This run uses the ASAP7 PDK with modified .lib files. The gates' delay, capacitance and power values were changed, so the results differ from those of the original ASAP7. The other PDK files (.lef, .gds, wire RC) are unchanged.

`src/rtl/fifo_register.sv`:
```
// fifo_register: single-clock register-based FIFO with registered read data and count-derived flags
// Ports: clock/aclr (async active-high clear), wrreq/data write side, rdreq/q read side,
//        rdempty (0 words), wrfull (DEPTH words), usedw (word count 0..DEPTH).
module fifo_register #(
  parameter int WIDTH = 4,
  parameter int DEPTH = 16,
  localparam int AW = $clog2(DEPTH)
) (
  input  logic             clock,
  input  logic             aclr,
  input  logic             wrreq,
  input  logic [WIDTH-1:0] data,
  input  logic             rdreq,
  output logic [WIDTH-1:0] q,
  output logic             rdempty,
  output logic             wrfull,
  output logic [AW:0]      usedw
);
  logic [WIDTH-1:0] r_mem [DEPTH];
  logic [AW-1:0]    r_wp;
  logic [AW-1:0]    r_rp;
  logic [AW:0]      r_usedw;
  logic [WIDTH-1:0] r_q;
  logic             w_wr_ok;
  logic             w_rd_ok;
  assign rdempty = r_usedw == '0;
  assign wrfull  = r_usedw == (AW+1)'(DEPTH);
  // a full FIFO drops the write even when a read frees a slot on the same edge
  assign w_wr_ok = wrreq & ~wrfull & ~aclr;
  assign w_rd_ok = rdreq & ~rdempty & ~aclr;
  assign q       = r_q;
  assign usedw   = r_usedw;
  // storage carries no reset; stale words are unreachable once the pointers clear
  always_ff @(posedge clock)
    if (w_wr_ok) r_mem[r_wp] <= data;
  always_ff @(posedge clock or posedge aclr)
    if (aclr) begin
      r_wp    <= '0;
      r_rp    <= '0;
      r_usedw <= '0;
      r_q     <= '0;
    end else begin
      r_wp    <= r_wp + AW'(w_wr_ok);
      r_rp    <= r_rp + AW'(w_rd_ok);
      r_usedw <= r_usedw + (AW+1)'(w_wr_ok) - (AW+1)'(w_rd_ok);
      if (w_rd_ok) r_q <= r_mem[r_rp];
    end
endmodule

```
`config.mk`:
```
export PLATFORM = asap7
export DESIGN_NAME = fifo_register
export DESIGN_NICKNAME = d
export VERILOG_FILES = /design/src/rtl/fifo_register.sv
export SDC_FILE = /design/constraint.sdc
export NUM_CORES = 1
export LEC_CHECK = 0
export BUFFER_PORTS_ARGS = -buffer_cell BUFx4_ASAP7_75t_R
export CAP_MARGIN = 15
export CELL_PAD_IN_SITES_DETAIL_PLACEMENT = 1
export CELL_PAD_IN_SITES_GLOBAL_PLACEMENT = 2
export CORE_MARGIN = 0.75
export CORE_UTILIZATION = 38
export CORNER = WC
export DETAILED_ROUTE_END_ITERATION = 8
export PLACE_DENSITY_LB_ADDON = 0.1
export RECOVER_POWER = 50
export SETUP_SLACK_MARGIN = 20.0
export SLEW_MARGIN = 20
export SYNTH_ARGS = -nofsm -noshare
export SYNTH_HDL_FRONTEND = slang
export SYNTH_SLANG_ARGS = --single-unit
export WC_NLDM_LIB_FILES = /design/modified/asap7sc7p5t_AO_RVT_SS_nldm_211120.lib /design/modified/asap7sc7p5t_INVBUF_RVT_SS_nldm_220122.lib /design/modified/asap7sc7p5t_OA_RVT_SS_nldm_211120.lib /design/modified/asap7sc7p5t_SIMPLE_RVT_SS_nldm_211120.lib /design/modified/asap7sc7p5t_SEQ_RVT_SS_nldm_220123.lib
```
`constraint.sdc`:
```
# times in ps, capacitances in fF
create_clock -name clock -period 770 [get_ports clock]
set_clock_uncertainty 5 [all_clocks]
set_input_delay 115.5 -clock clock [delete_from_list [all_inputs] [get_ports clock]]
set_output_delay 115.5 -clock clock [all_outputs]
set_load 2 [all_outputs]
```
`asap7_excerpts/config.mk`:
```
# Some lines of asap7/config.mk
# A value set with ?= is a default, which the design's own settings replace.
export DONT_USE_CELLS          = *x1p*_ASAP7* *xp*_ASAP7*
export DONT_USE_CELLS          += SDF* ICG*
export PLACE_DENSITY ?= 0.60
export MIN_ROUTING_LAYER       ?= M2
export MIN_CLK_ROUTING_LAYER   ?= M4
export MAX_ROUTING_LAYER       ?= M7
```
`asap7_excerpts/tech.lef`:
```
# Some lines of asap7/lef/asap7_tech_1x_201209.lef
LAYER M2
  TYPE ROUTING ;
  DIRECTION HORIZONTAL ;
  WIDTH 0.018 ;
  PITCH 0.045 0.036 ;
END M2
LAYER M3
  TYPE ROUTING ;
  DIRECTION VERTICAL ;
  PITCH 0.036 ;
  WIDTH 0.018 ;
END M3
LAYER M4
  TYPE ROUTING ;
  DIRECTION HORIZONTAL ;
  PITCH 0.048 ;
  WIDTH 0.024 ;
END M4
LAYER M5
  TYPE ROUTING ;
  DIRECTION VERTICAL ;
  PITCH 0.048 ;
  WIDTH 0.024 ;
END M5
LAYER M6
  TYPE ROUTING ;
  DIRECTION HORIZONTAL ;
  PITCH 0.064 ;
  WIDTH 0.032 ;
END M6
LAYER M7
  TYPE ROUTING ;
  DIRECTION VERTICAL ;
  PITCH 0.064 ;
  WIDTH 0.032 ;
  TYPE ROUTING ;
  DIRECTION VERTICAL ;
END M7
# Some lines of asap7/lef/asap7sc7p5t_28_R_1x_220121a.lef
SITE asap7sc7p5t
  CLASS CORE ;
  SIZE 0.054 BY 0.270 ;
END asap7sc7p5t
```
`asap7_excerpts/setRC.tcl`:
```
# Some lines of asap7/setRC.tcl
# kohm/um and fF/um, for estimates until the routed wires are extracted.
set_layer_rc -layer M2 -resistance 4.62311E-02 -capacitance 1.84542E-01
set_layer_rc -layer M3 -resistance 3.63251E-02 -capacitance 1.53955E-01
set_layer_rc -layer M4 -resistance 2.03083E-02 -capacitance 1.89434E-01
set_layer_rc -layer M5 -resistance 1.93005E-02 -capacitance 1.71593E-01
set_layer_rc -layer M6 -resistance 1.18619E-02 -capacitance 1.76146E-01
set_layer_rc -layer M7 -resistance 1.25311E-02 -capacitance 1.47030E-01
set_wire_rc -signal -resistance 3.23151E-02 -capacitance 1.73323E-01
set_wire_rc -clock -resistance 5.13971E-02 -capacitance 1.44549E-01
```
`asap7_excerpts/modified/cells.lib`:
```
/* modified .lib (not the original values) */
/* Excerpt of the modified library that the flow read. It holds, for a selection of cell families,
   the type with the most total area after synthesis (run 1). It also covers part of the worst setup
   path after layout (run 1). Delay tables are given for some arcs of that path, cut to the rows and
   columns near its slews and loads. Where several tables fit an arc's edges, the slowest sets its
   delay; tables that set no delay on this path are left out. Further tables are examples, with
   their first few index points only. All files have the units and conditions of the first.
   Everything else is left out. */
/* /design/modified/asap7sc7p5t_AO_RVT_SS_nldm_211120.lib (modified) */
library (asap7sc7p5t_AO_RVT_SS_nldm_211120) {
  delay_model : table_lookup;
  capacitive_load_unit (1,ff);
  leakage_power_unit : "1pW";
  time_unit : "1ps";
  voltage_unit : "1V";
  input_threshold_pct_fall : 50;
  input_threshold_pct_rise : 50;
  nom_voltage : 0.63;
  output_threshold_pct_fall : 50;
  output_threshold_pct_rise : 50;
  slew_lower_threshold_pct_fall : 10;
  slew_lower_threshold_pct_rise : 10;
  slew_upper_threshold_pct_fall : 90;
  slew_upper_threshold_pct_rise : 90;
  lu_table_template (delay_template_7x7_x1) {
    variable_1 : input_net_transition;
    variable_2 : total_output_net_capacitance;
  }
  power_lut_template (power_template_7x7_x1) {
    variable_1 : input_transition_time;
    variable_2 : total_output_net_capacitance;
  }
  cell (AO21x1_ASAP7_75t_R) {
    area : 0.08748;
    leakage_power () {
      value : 1340.28;
    }
    pin (Y) {
      direction : output;
      function : "(A1 * A2) + (B)";
      timing () {
        related_pin : "B";
        timing_sense : positive_unate;
        timing_type : combinational;
        when : "(!A1 * A2)";
        cell_fall (delay_template_7x7_x1) {
          index_1 ("10, 20, 40, 80");
          index_2 ("1.44, 2.88, 5.76");
          values ( \
            "47.9597, 58.1942, 76.8893", \
            "50.9986, 61.2332, 79.9303", \
            "57.0733, 67.3406, 86.056", \
            "66.2695, 76.9737, 95.9528" \
          );
        }
      }
      internal_power () {
        related_pin : "B";
        when : "(!A1 * !A2)";
        rise_power (power_template_7x7_x1) {
          index_1 ("5, 10");
          index_2 ("0.72, 1.44");
          values ( \
            "0.0809161, 0.0835705", \
            "0.0785722, 0.0813293" \
          );
        }
      }
    }
    pin (A1) {
      direction : input;
      capacitance : 0.601972;
    }
    pin (A2) {
      direction : input;
      capacitance : 0.618055;
    }
    pin (B) {
      direction : input;
      capacitance : 0.619095;
    }
  }
}
/* /design/modified/asap7sc7p5t_INVBUF_RVT_SS_nldm_220122.lib (modified) */
library (asap7sc7p5t_INVBUF_RVT_SS_nldm_211120) {
  lu_table_template (delay_template_7x7_x1) {
    variable_1 : input_net_transition;
    variable_2 : total_output_net_capacitance;
  }
  cell (BUFx2_ASAP7_75t_R) {
    area : 0.0729;
    leakage_power () {
      value : 1357.85;
    }
    pin (Y) {
      direction : output;
      function : "A";
      timing () {
        related_pin : "A";
        timing_sense : positive_unate;
        timing_type : combinational;
        cell_rise (delay_template_7x7_x1) {
          index_1 ("5, 10");
          index_2 ("1.44, 2.88, 5.76");
          values ( \
            "24.4071, 29.7048, 39.3654", \
            "26.3042, 31.6256, 41.1868" \
          );
        }
      }
    }
    pin (A) {
      direction : input;
      capacitance : 0.71923;
    }
  }
  cell (INVx1_ASAP7_75t_R) {
    area : 0.04374;
    leakage_power () {
      value : 325.293;
    }
    pin (Y) {
      direction : output;
      function : "!A";
      timing () {
        related_pin : "A";
        timing_sense : negative_unate;
        timing_type : combinational;
        cell_rise (delay_template_7x7_x1) {
          index_1 ("20, 40, 80");
          index_2 ("1.44, 2.88");
          values ( \
            "18.4265, 26.9704", \
            "24.6801, 33.9533", \
            "33.1214, 45.9301" \
          );
        }
      }
    }
    pin (A) {
      direction : input;
      capacitance : 0.659793;
    }
  }
}
/* /design/modified/asap7sc7p5t_OA_RVT_SS_nldm_211120.lib (modified) */
library (asap7sc7p5t_OA_RVT_SS_nldm_211120) {
  lu_table_template (delay_template_7x7_x1) {
    variable_1 : input_net_transition;
    variable_2 : total_output_net_capacitance;
  }
  cell (OA21x2_ASAP7_75t_R) {
    area : 0.10206;
    leakage_power () {
      value : 1996.54;
    }
    pin (Y) {
      direction : output;
      function : "(A1 * B) + (A2 * B)";
      timing () {
        related_pin : "A1";
        timing_sense : positive_unate;
        timing_type : combinational;
        cell_rise (delay_template_7x7_x1) {
          index_1 ("5, 10, 20");
          index_2 ("1.44, 2.88");
          values ( \
            "26.8756, 32.0396", \
            "28.2383, 33.4094", \
            "31.3108, 36.4572" \
          );
        }
      }
    }
    pin (A1) {
      direction : input;
      capacitance : 0.692557;
    }
    pin (A2) {
      direction : input;
      capacitance : 0.732947;
    }
    pin (B) {
      direction : input;
      capacitance : 0.717671;
    }
  }
}
/* /design/modified/asap7sc7p5t_SIMPLE_RVT_SS_nldm_211120.lib (modified) */
library (asap7sc7p5t_SIMPLE_RVT_SS_nldm_211120) {
  lu_table_template (delay_template_7x7_x1) {
    variable_1 : input_net_transition;
    variable_2 : total_output_net_capacitance;
  }
  power_lut_template (power_template_7x7_x1) {
    variable_1 : input_transition_time;
    variable_2 : total_output_net_capacitance;
  }
  cell (AND2x2_ASAP7_75t_R) {
    area : 0.08748;
    leakage_power () {
      value : 1129.23;
    }
    pin (Y) {
      direction : output;
      function : "(A * B)";
      timing () {
        related_pin : "A";
        timing_sense : positive_unate;
        timing_type : combinational;
        cell_fall (delay_template_7x7_x1) {
          index_1 ("20, 40, 80");
          index_2 ("2.88, 5.76");
          values ( \
            "52.7413, 63.4066", \
            "62.5701, 73.2773", \
            "79.0137, 89.9466" \
          );
        }
      }
    }
    pin (A) {
      direction : input;
      capacitance : 0.608595;
    }
    pin (B) {
      direction : input;
      capacitance : 0.666928;
    }
  }
  cell (FAx1_ASAP7_75t_R) {
    area : 0.20412;
    leakage_power () {
      value : 1293.33;
    }
    pin (CON) {
      direction : output;
      function : "(!A * !B) + (!A * !CI) + (!B * !CI)";
      timing () {
        related_pin : "CI";
        timing_sense : negative_unate;
        timing_type : combinational;
        when : "(A * !B)";
        cell_fall (delay_template_7x7_x1) {
          index_1 ("20, 40, 80");
          index_2 ("1.44, 2.88, 5.76");
          values ( \
            "34.817, 49.1383, 77.3612", \
            "42.4669, 56.4552, 85.0838", \
            "56.0112, 72.2276, 100.545" \
          );
        }
      }
    }
    pin (SN) {
      direction : output;
      function : "(A * B * !CI) + (A * !B * CI) + (!A * B * CI) + (!A * !B * !CI)";
    }
    pin (A) {
      direction : input;
      capacitance : 2.0177;
    }
    pin (B) {
      direction : input;
      capacitance : 2.20772;
    }
    pin (CI) {
      direction : input;
      capacitance : 1.67532;
    }
  }
  cell (NAND2x1_ASAP7_75t_R) {
    area : 0.08748;
    leakage_power () {
      value : 520.149;
    }
    pin (Y) {
      direction : output;
      function : "(!A) + (!B)";
      timing () {
        related_pin : "B";
        timing_sense : negative_unate;
        timing_type : combinational;
        cell_rise (delay_template_7x7_x1) {
          index_1 ("10, 20, 40");
          index_2 ("1.44, 2.88");
          values ( \
            "25.3438, 38.0063", \
            "29.9084, 42.7016", \
            "39.3795, 52.5581" \
          );
        }
      }
    }
    pin (A) {
      direction : input;
      capacitance : 1.01739;
    }
    pin (B) {
      direction : input;
      capacitance : 1.01689;
    }
  }
  cell (NOR2x1_ASAP7_75t_R) {
    area : 0.08748;
    leakage_power () {
      value : 1298.43;
    }
    pin (Y) {
      direction : output;
      function : "(!A * !B)";
      internal_power () {
        related_pin : "B";
        rise_power (power_template_7x7_x1) {
          index_1 ("5, 10, 20");
          index_2 ("0.72, 1.44, 2.88");
          values ( \
            "0.236363, 0.239803, 0.241692", \
            "0.230026, 0.234152, 0.237604", \
            "0.224913, 0.22827, 0.233424" \
          );
        }
      }
    }
    pin (A) {
      direction : input;
      capacitance : 1.10004;
    }
    pin (B) {
      direction : input;
      capacitance : 1.11812;
    }
  }
  cell (NOR3x1_ASAP7_75t_R) {
    area : 0.16038;
    pin (Y) {
      direction : output;
      function : "(!A * !B * !C)";
      timing () {
        related_pin : "C";
        timing_sense : negative_unate;
        timing_type : combinational;
        cell_fall (delay_template_7x7_x1) {
          index_1 ("20, 40, 80");
          index_2 ("0.72, 1.44, 2.88");
          values ( \
            "24.9302, 29.4272, 38.1826", \
            "33.7178, 38.4553, 47.2304", \
            "46.8446, 53.3549, 64.3672" \
          );
        }
      }
    }
    pin (A) {
      direction : input;
      capacitance : 1.44688;
    }
    pin (B) {
      direction : input;
      capacitance : 1.40254;
    }
    pin (C) {
      direction : input;
      capacitance : 1.34975;
    }
  }
  cell (OR5x1_ASAP7_75t_R) {
    area : 0.11664;
    leakage_power () {
      value : 392.832;
    }
    pin (Y) {
      direction : output;
      function : "(A) + (B) + (C) + (D) + (E)";
      timing () {
        related_pin : "A";
        timing_sense : positive_unate;
        timing_type : combinational;
        cell_rise (delay_template_7x7_x1) {
          index_1 ("5, 10, 20");
          index_2 ("0.72, 1.44, 2.88");
          values ( \
            "20.6571, 25.0872, 33.3631", \
            "22.2208, 26.655, 34.9413", \
            "25.5103, 29.9225, 38.2127" \
          );
        }
      }
    }
    pin (A) {
      direction : input;
      capacitance : 0.521703;
    }
    pin (B) {
      direction : input;
      capacitance : 0.469518;
    }
    pin (C) {
      direction : input;
      capacitance : 0.46785;
    }
    pin (D) {
      direction : input;
      capacitance : 0.469232;
    }
    pin (E) {
      direction : input;
      capacitance : 0.509404;
    }
  }
  cell (TIEHIx1_ASAP7_75t_R) {
    area : 0.04374;
    leakage_power () {
      value : 0.485264;
    }
    pin (H) {
      direction : output;
      function : "1";
    }
  }
  cell (XNOR2x2_ASAP7_75t_R) {
    area : 0.16038;
    leakage_power () {
      value : 2886.36;
    }
    pin (Y) {
      direction : output;
      function : "(A * B) + (!A * !B)";
      timing () {
        related_pin : "B";
        timing_sense : negative_unate;
        timing_type : combinational;
        when : "!A";
        cell_rise (delay_template_7x7_x1) {
          index_1 ("10, 20");
          index_2 ("1.44, 2.88");
          values ( \
            "35.0548, 39.2448", \
            "37.4247, 41.6082" \
          );
        }
      }
    }
    pin (A) {
      direction : input;
      capacitance : 1.09165;
    }
    pin (B) {
      direction : input;
      capacitance : 1.03914;
    }
  }
}
/* /design/modified/asap7sc7p5t_SEQ_RVT_SS_nldm_220123.lib (modified) */
library (asap7sc7p5t_SEQ_RVT_SS_nldm_220123) {
  lu_table_template (delay_template_7x7) {
    variable_1 : input_net_transition;
    variable_2 : total_output_net_capacitance;
  }
  power_lut_template (passive_power_template_7x1) {
    variable_1 : input_transition_time;
  }
  cell (DFFASRHQNx1_ASAP7_75t_R) {
    area : 0.37908;
    pin (QN) {
      direction : output;
      function : "IQN";
      timing () {
        related_pin : "CLK";
        timing_sense : non_unate;
        timing_type : rising_edge;
        cell_rise (delay_template_7x7) {
          index_1 ("10, 20, 40");
          index_2 ("1.44, 2.88, 5.76, 11.52");
          values ( \
            "92.2305, 106.787, 130.886, 172.786", \
            "96.2547, 110.813, 134.913, 176.808", \
            "103.73, 118.286, 142.394, 184.356" \
          );
        }
      }
    }
    pin (CLK) {
      direction : input;
      capacitance : 0.507759;
    }
    pin (D) {
      direction : input;
      capacitance : 0.617539;
    }
    pin (RESETN) {
      direction : input;
      capacitance : 0.823709;
    }
    pin (SETN) {
      direction : input;
      capacitance : 1.2009;
    }
    ff (IQN,IQNN) {
      clear : "!SETN";
      clocked_on : "CLK";
      next_state : "!D";
      preset : "!RESETN";
    }
  }
  cell (DFFHQNx1_ASAP7_75t_R) {
    area : 0.2916;
    leakage_power () {
      value : 2487.11;
    }
    pin (QN) {
      direction : output;
      function : "IQN";
    }
    pin (CLK) {
      direction : input;
      capacitance : 0.522566;
      internal_power () {
        when : "(!D * !QN)";
        fall_power (passive_power_template_7x1) {
          index_1 ("5, 10");
          values ( \
            "0.564128, 0.561499" \
          );
        }
      }
    }
    pin (D) {
      direction : input;
      capacitance : 0.613929;
    }
    ff (IQN,IQNN) {
      clocked_on : "CLK";
      next_state : "!D";
    }
  }
}
```
The following results are with the modified .lib, not the original.
# After elaboration in Yosys (flattened, before gate mapping)
# Memories as Yosys holds them, arrays and structs flattened. A register that Yosys moved wholly into a read port is not among the register bits.
# Cells that the tools add are included.
# Widths: inputs -> output; s select.
# word_totals
reg_bits	13
latch_bits	0
mem_bits_rw	64
rom_bits	0
inputBits	8
out_inout_bits	11
elab_cells	19
memories	1
# memory_table
memory	words	word_bits	rd	rd_ports_with_merged_regs	write_ports	line	source
r_mem	16	4	1	1	1	19	logic [WIDTH-1:0] r_mem [DEPTH];
# classes
addsub	4
n_mul	0
n_div	0
order_cmp	0
n_eq_ne	1
n_shift	0
n_mux	2
bitwise_logic	7
reduce_logical	1
# ops
op	count
$add 4x1->4	2
$add 5x1->5	1
$eq 5x5->1 const B	1
$logic_not 5->1	1
$sub 5x1->5	1
$and 1x1->1	4
$not 1->1	3
$mux 1	2

# Depth between registers and ports, before layout
# Gate-level depths: netlist (run 1).
# logic_depth
word_depth	6
ltp_mapped	11
depth_no_buf	11

# Worst setup path before layout (run 1)
# OpenSTA, ideal clock, no wires.
# synth_path
path_kind	register to register
start	register r_usedw[2] (netlist: usedw[2])
end	register r_usedw[4] (netlist: usedw[4])
setup_time_ps	36.3
t_arrival_ps	709.7
t_required_ps	728.7
setup_slack_ps	19.0
path_stages_with_launch	12
path_buffers	1
period_less_slack_ps	751.0
cell_sequence	DFFASRHQNx1 AND4x2 AOI211x1 BUFx6f AO21x1 NAND2x1 FAx1 INVx1 AND3x1 INVx1 AND2x2 XNOR2x2
# synth_via
elab_chain_len	6
elab_cells_between_ends	10
cone_classes	add/sub: 2; eq/ne: 1; bitwise: 6; reduce/logical: 1
# synth_lines
element	line	source
start: declaration	22	logic [AW:0] r_usedw;
start signal: assignment	45	r_usedw <= r_usedw + (AW+1)'(w_wr_ok) - (AW+1)'(w_rd_ok);
$eq 5x5->1	27	assign wrfull = r_usedw == (AW+1)'(DEPTH);
$not 1->1	29	assign w_wr_ok = wrreq & ~wrfull & ~aclr;
$and 1x1->1 (2 in series)	29	
$add 5x1->5	45	
$sub 5x1->5 *	45	
# Mark *: on every way between the ends. The rest lies on a longest branch, timed or not.

# Worst setup path in the final report (run 1)
# layout_path
start	register r_usedw[3] (netlist: usedw[3])
end	register r_usedw[4] (netlist: usedw[4])
# Same word-level chain as after synthesis.

# Use of the excerpt's cells after synthesis (run 1)
# synth_cell_usage
cell	count	total_area_um2
DFFHQNx1	64	18.662
DFFASRHQNx1	17	6.444
AO21x1	66	5.774
NOR2x1	51	4.461
AND2x2	37	3.237
OA21x2	20	2.041
NAND2x1	23	2.012
XNOR2x2	11	1.764
BUFx2	23	1.677
INVx1	28	1.225
OR5x1	4	0.467
FAx1	1	0.204
NOR3x1	1	0.160
TIEHIx1	1	0.044
types not in the excerpt (19)	74	9.594
all cells	421	57.766

# Worst setup path after layout (run 1), arc by arc
# Loads are pin plus wire capacitance. Wire resistance can move a delay away from a plain table lookup.
# layout_launch
path_kind	register to register
launch_clock_arrival_ps	100.3
# layout_arcs
cell	pins	edges	input_wire_delay_ps	input_slew_ps	fanout	output_load_fF	arc_delay_ps	t_out_ps
DFFASRHQNx1	CLK -> QN	rise -> rise	0.0	38.7	6	5.56	140.0	240.4
AND5x2	E -> Y	rise -> rise	0.5	108.5	3	2.90	106.5	347.4
NOR3x1	C -> Y	rise -> fall	0.4	48.9	2	1.65	43.1	390.8
AND2x2	A -> Y	fall -> fall	0.1	43.4	3	3.57	66.4	457.4
AO21x1	B -> Y	fall -> fall	0.2	35.4	2	2.12	60.5	518.0
NAND2x1	B -> Y	fall -> rise	0.1	39.5	1	1.90	43.3	561.4
FAx1	CI -> CON	rise -> fall	0.1	56.5	2	1.95	53.2	614.8
INVx1	A -> Y	fall -> rise	0.2	69.1	2	1.47	31.1	646.0
AND3x1	B -> Y	rise -> rise	0.1	36.9	1	0.78	55.6	701.7
INVx1	A -> Y	rise -> fall	0.1	30.7	1	0.69	14.4	716.1
AND2x2	B -> Y	fall -> fall	0.0	13.9	1	0.98	39.9	756.1
XNOR2x2	B -> Y	fall -> rise	0.1	17.3	1	0.70	34.6	790.8
# layout_capture
t_arrival_ps	790.9
t_required_ps	841.1
setup_slack_ps	50.2

The following results are with the modified .lib, not the original.
==> results by group, run 1 <==
Clock network
  • Worst-case clock buffer depth: 2
  • CTS buffer count: 9
  • Post-CTS Hold Buffers: 0
  • Setup Fix Bufs, Post-CTS: 0
  • Clock root cell: BUFx4
  • Clock sink count: 81
  • Skew-Pair Late Insertion Delay: around 100 ps
  • H-tree levels: 3
  • CTS tree: done
  • Clock slew at reported path FFs: between 30 and 40 ps
  • # resized after CTS: 0

Pwr
  • Pwr dens: 9806 nW/um2
  • Cell leakage power: 469.7 nW
  • Worst IR drop on VDD: 1.641 mV

Hold path
  • Hold Crit Class: in -> async

Placement
  • GP Congestion: 0.5283
  • Detailed placer's ending HPWL: 774.6 um
  • IO buf count: 18

Detailed routing
  • DR iter-0 viols: between 60 and 70
  • Post-route ant nets: 0
  • DRT Pass-1 Iters: 3
  • DRT Wirelength: 1135 um
  • Wirelength per Cell: 2.106 um
  • # DRC: 0
  • Via count: roughly 3600
  • Vias per cell: 6.757

Timing
  • Period utilization: 93.48%
  • Final hold viol count: 0
  • F_max: between 1 and 1.5 GHz
  • RSZ-0062 raised after global routing: no
  • Setup violators final: 0
  • Final min period: 719.8 ps
  • Hold_ws: 41.69 ps
  • Slew HR: 23.95%
  • Final slew viol count: 0
  • Slew @ Worst Pin: 243.4 ps
  • Final setup TNS: 0 ps

Cells and area
  • P&R area growth vs syn: 8.783%
  • Final core occ: 42.01%
  • Commonest non-fill, non-tap cell in the layout: AO21x1
  • Share of layout cells above drive strength 1: roughly a third
  • # fillers: 904
  • Nets: 454
  • Diode count: 0
  • Most frequent cells in the layout: 66 x AO21x1, 64 x DFFHQNx1, 51 x NOR2x1

Synthesis
  • Synth top area cells: DFFHQNx1 32%, DFFASRHQNx1 11%, AO21x1 10%, NOR2x1 7.7%, AND2x2 5.6%
  • Synth unique cells: 33
  • Synth top area share: 32.31%
  • Mapped Cells: 421
  • Cell taking the most area after synthesis: DFFHQNx1
  • Most common flop cell mapped by yosys: DFFHQNx1
  • Synthesized area per cell: around 0.14 um2
  • Netlist Area Pre-Place: 57.77 um2
  • FF+latch count, synth: 81
  • Async S/R FF share, synth: 20.99%
  • Seq/Total Area, Yosys: 43.46%
  • Synth Warn #: 1

Setup path
  • Reg2Reg Capture Point: usedw[4]
  • R2R setup slack: 50 ps
  • Startpoint types: flip-flop
  • Element type at the critical path end: flip-flop
  • Reg2Reg Launch Point: usedw[3]
  • Critical Path RT: 841 ps
  • CP Max Fanout: 6
  • Worst Path Arrival: 791 ps
  • Crit Path Category: reg -> reg
  • Worst reg-to-reg path cell count: 11

Run status
  • Status: complete, no violations

Floorplan
  • Die X-Extent: roughly 14 um
  • Initial Util: about 39%
  • Die ar.: 191.2 um2
  • Ports: 19
  • Placement row count: 45
  • Core footprint: 149.6 um2
  • Die span in y: about 14 um

Global routing
  • Gr ovfl total: 0
  • Pin count of the biggest net entering global routing: 40
  • First-pass GRT wire length: 1787 um
  • Vias in the first global route: between 3000 and 4000
  • Total global-route track usage: 7.583%

Run
  • Max Cap Viol: 0
==> layer usage <==
layer | track usage, % | routed length [um] | vias up
M1 | - | - | 1454
M2 | 18.65 | 533 | 2068
M7 | 0 | 0 | -
M5 | 2.297 | 22 | 0
M3 | 14.11 | 525 | 98
M6 | 0 | 0 | 0
M4 | 1.987 | 52 | 22
==> how the worst max path moves through the flow <==
| stage | depth (start not counted) | start | endpoint | slack, ps |
|---|---|---|---|---|
| after floorplan | 11 | usedw[2] | usedw[4] | 21 |
| after global placement | 11 | usedw[3] | usedw[4] | 64 |
| after detailed placement | 11 | usedw[3] | usedw[4] | 57 |
| after CTS | 11 | usedw[3] | usedw[4] | 51 |
| after global routing | 11 | usedw[3] | usedw[4] | 28 |
| final | 11 | usedw[3] | usedw[4] | 50 |
==> cells in the mapped netlist (2+ instances only) <==
cell type,count
AO21x1,66
DFFHQNx1,64
NOR2x1,51
AND2x2,37
INVx1,28
BUFx2,23
NAND2x1,23
OA21x2,20
DFFASRHQNx1,17
AO21x2,16
AO221x1,12
XNOR2x2,11
AND4x2,7
AND3x1,5
AND5x2,5
OA211x2,4
OA22x2,4
OAI21x1,4
OR5x1,4
OR3x1,3
BUFx3,2
BUFx4,2
BUFx6f,2
INVx2,2
==> cells by family after synthesis <==
logic type | Yosys count | synth area share, %
buf+inv | 59 | 6.386
compound gates | 129 | 22.92
xor+xnor | 12 | 3.332
flops | 81 | 43.46
simple gates | 138 | 23.47
other cells | 1 | 0.07572
fa+ha+maj | 1 | 0.3534
==> state kept, by name (all words and copies together) (netlist names) <==
name and cells:
q 4, r_mem 64, r_rp 4, r_wp 4, usedw 5
==> critical path, stage by stage (launching register included) <==
cell,delay (ps)
DFFASRHQNx1,140
AND5x2,107
NOR3x1,43
AND2x2,66
AO21x1,60
NAND2x1,43
FAx1,53
INVx1,31
AND3x1,56
INVx1,14
AND2x2,40
XNOR2x2,35
==> report_power, final <==
group	switching, mW	total [mW]	internal [mW]
logic	0.110	0.255	0.145
registers	0.0535	0.289	0.235
clock network	0.0372	0.0718	0.0345
==> per-stage QoR <==
stage,instance area (um2),instances,setup slack [ps],power (mW)
2_1_floorplan,58.47,437,20.62,0.5155
3_3_place_gp,61.09,522,64.30,0.5501
3_5_place_dp,61.09,522,57.10,0.5514
4_1_cts,62.72,537,51.30,0.6203
5_1_grt,62.84,539,27.57,0.6381
6_report,62.84,539,50.22,0.6162
==> area by class of cell <==
type                       instances  area (um2)  share of cell area [%]
inverter                          30       1.327                   2.111
multi-input combinational        280       28.91                   46.01
tap                               90       2.624                   4.176
clock inverter                     3      0.1895                  0.3016
sequential                        81       25.11                   39.95
clock buffer                      12       1.443                   2.297
tie                               17      0.7436                   1.183
timing repair buffer              26       2.493                   3.968
Note: power is estimated with default switching activity, not from simulation.
==> run 2, diff against run 1 <==
--- a/config.mk
+++ b/config.mk
@@ -6,7 +6,7 @@
 export NUM_CORES = 1
 export LEC_CHECK = 0
 export BUFFER_PORTS_ARGS = -buffer_cell BUFx4_ASAP7_75t_R
-export CAP_MARGIN = 15
+export CAP_MARGIN = 20
 export CELL_PAD_IN_SITES_DETAIL_PLACEMENT = 1
 export CELL_PAD_IN_SITES_GLOBAL_PLACEMENT = 2
 export CORE_MARGIN = 0.75
@@ -15,8 +15,8 @@
 export DETAILED_ROUTE_END_ITERATION = 8
 export PLACE_DENSITY_LB_ADDON = 0.1
 export RECOVER_POWER = 50
+export REMOVE_ABC_BUFFERS = 1
 export SETUP_SLACK_MARGIN = 20.0
-export SLEW_MARGIN = 20
 export SYNTH_ARGS = -nofsm -noshare
 export SYNTH_HDL_FRONTEND = slang
 export SYNTH_SLANG_ARGS = --single-unit
The following results are with the modified .lib, not the original.
==> results by group, run 2 (synthesis gave the netlist of run 1 again) <==
Run status
  • Status: complete, no violations

Setup path
  • Crit Path Category: reg -> reg
  • Top Family by Delay on Critical Path: simple AND/OR/NAND/NOR gates
  • Element type at the critical path end: flip-flop
  • Reg2Reg Launch Point: usedw[3]
  • Critical-path top delay cell: DFFASRHQNx1
  • Startpoint types: flip-flop
  • Critical Path RT: 840 ps (about the same)
  • CP bufs+invs: 2 (unchanged)
  • Critical-path cell list: AND5x2 -> NOR3x1 -> AND2x2 -> AO21x1 -> NAND2x1 -> FAx1 -> INVx1 -> AND3x1 -> INVx1 -> AND2x2 -> XNOR2x2
  • CP startpoint: usedw[3]
  • CP Max Fanout: 6 (unchanged)
  • Largest stage delay, worst path: 140 ps (about the same)
  • Worst Path Arrival: 794 ps (+4 ps)

Clock network
  • Post-CTS Hold Buffers: 0 (unchanged)
  • # resized after CTS: 0 (unchanged)
  • Skew-Pair Late Insertion Delay: 101 ps (about the same)
  • Clock slew at reported path FFs: 40 ps (about the same)
  • H-tree levels: 3 (unchanged)
  • Clock sink count: 81 (unchanged)
  • Worst-case clock buffer depth: 2 (unchanged)
  • Setup Fix Bufs, Post-CTS: 0 (unchanged)
  • CTS buffer count: 9 (unchanged)
  • Clock root cell: BUFx4
  • CTS tree: done

Cells and area
  • Max reg flops: 64 (unchanged)
  • Largest reg by FF count: r_mem
  • Nets: 452 (-0.44%)
  • Commonest non-fill, non-tap cell in the layout: AO21x1
  • Share of layout cells above drive strength 1: 32.81% (-0.15 points)
  • Final instance area: 63.06 um2 (+0.35%)
  • Diode count: 0 (unchanged)
  • Most frequent cells in the layout: 66 x AO21x1, 64 x DFFHQNx1, 51 x NOR2x1
  • P&R area growth vs syn: 9.162%
  • Post-Layout Cell Count: 538 (-0.19%)

Floorplan
  • Die ar.: 191.2 um2 (unchanged)
  • Ports: 19 (unchanged)
  • Placement row count: 45 (unchanged)
  • Initial Util: 38.62% (unchanged)
  • Core footprint: 149.6 um2 (unchanged)
  • Die X-Extent: 13.83 um (unchanged)
  • Die span in y: 13.83 um (unchanged)

Global routing
  • First-pass GRT wire length: 1834 um (+2.6%)
  • Vias in the first global route: 3440 (+1.2%)
  • Pin count of the biggest net entering global routing: 39 (-2.5%)
  • Gr ovfl total: 0 (unchanged)
  • Total global-route track usage: 7.761% (+0.18 points)

Detailed routing
  • Routed M2 length: 517 um (-3.0%)
  • Wirelength per Cell: 2.138 um (+1.5%)
  • DRT Pass-1 Iters: 2 (-1)
  • Via count: 3583 (-1.6%)
  • # DRC: 0 (unchanged)
  • Post-route ant nets: 0 (unchanged)
  • M3 wire length: 566 um (+7.8%)
  • M4 WL post-DR: 53 um (+1.9%)
  • DRT Wirelength: 1150 um (+1.3%)
  • DR iter-0 viols: 42 (-32%)
  • Vias per cell: 6.660 (-1.4%)

Placement
  • Setup WS pre-CTS: 48.70 ps (-8.398 ps)
  • Detailed placer's ending HPWL: 789.8 um (+2.0%)
  • IO buf count: 18 (unchanged)
  • Placed inst area: 61.02 um2 (-0.12%)
  • Placed cell count: 522 (unchanged)
  • GP Congestion: 0.5446 (+3.1%)

Run
  • Max Cap Viol: 0 (unchanged)

Hold path
  • Hold Crit Class: in -> reg
  • HP Start: data[2]

Timing
  • Final hold viol count: 0 (unchanged)
  • Final WS setup: 45.68 ps (-4.544 ps)
  • Period utilization: 94.07% (+0.59 points)
  • Slew @ Worst Pin: 261.1 ps (+17.73 ps)
  • Final min period: 724.3 ps (+4.544 ps)
  • F_max: 1.381 GHz (-0.63%)
  • Slew HR: 18.41% (-5.5 points)
  • Final slew viol count: 0 (unchanged)
  • Setup violators final: 0 (unchanged)
  • RSZ-0062 raised after global routing: no

Pwr
  • Worst IR drop on VDD: 2.135 mV (+30%)
  • Cell leakage power: 474.5 nW (+1.0%)
  • Pwr dens: 9984 nW/um2 (+1.8%)
-- run 2: cell count changes in the layout (fill, tap and decap cells not counted), sizes merged --
cell,before,now
INV,33,31
BUF,38,39
-- run 2: final timing paths --
| kind | endpoint | slack [ps] | cells after the start |
|---|---|---|---|
| worst max-delay path | usedw[4] | 46 | 11 |
| worst min-delay path | r_mem[13][2] | 72 | 2 |
| worst max register to register | usedw[4] | 46 | 11 |
| worst min register to register | q[3] | 104 | 2 |
| max in group asynchronous | r_wp[0] | 615 | 2 |
| min in group asynchronous | q[0] | 84 | 2 |
-- run 2: power by group --
| group | switching [mW] | internal (mW) |
|---|---|---|
| clock | 0.0371 | 0.0484 |
| combinational | 0.109 | 0.145 |
| sequential | 0.0542 | 0.235 |
| total | 0.200 | 0.429 |
-- run 2: final cells by class --
class / instances / area, um2
fillers: 907 / 86.53
multi-input cells: 280 / 28.91
inverters: 30 / 1.327
clock inverters: 1 / 0.04374
repair buffers: 24 / 2.274
clock buffers: 15 / 2.027
tie cells: 17 / 0.7436
well taps: 90 / 2.624
flip-flops and latches: 81 / 25.11
-- run 2: metrics by stage --
stage                     hold WS (ps)  utilization, %  total power, mW  TNS (ps)
after floorplan                  99.56               -           0.5040    -54.60
after global placement           104.2           40.79           0.5497         0
after detailed placement         104.2           40.79           0.5512         0
after CTS                        69.16           42.17           0.6341         0
after global routing             65.74           42.15           0.6524         0
final                            72.11           42.15           0.6296         0
-- run 2: per-layer routing --
| metal | share of wire, % | vias up | global-route usage [%] |
|---|---|---|---|
| M7 | 0 | - | 0 |
| M6 | 0 | 0 | 0 |
| M5 | 1.2 | 0 | 1.517 |
| M4 | 4.6 | 15 | 2.587 |
| M3 | 49 | 88 | 15.52 |
| M2 | 45 | 2029 | 18.03 |
| M1 | - | 1451 | - |
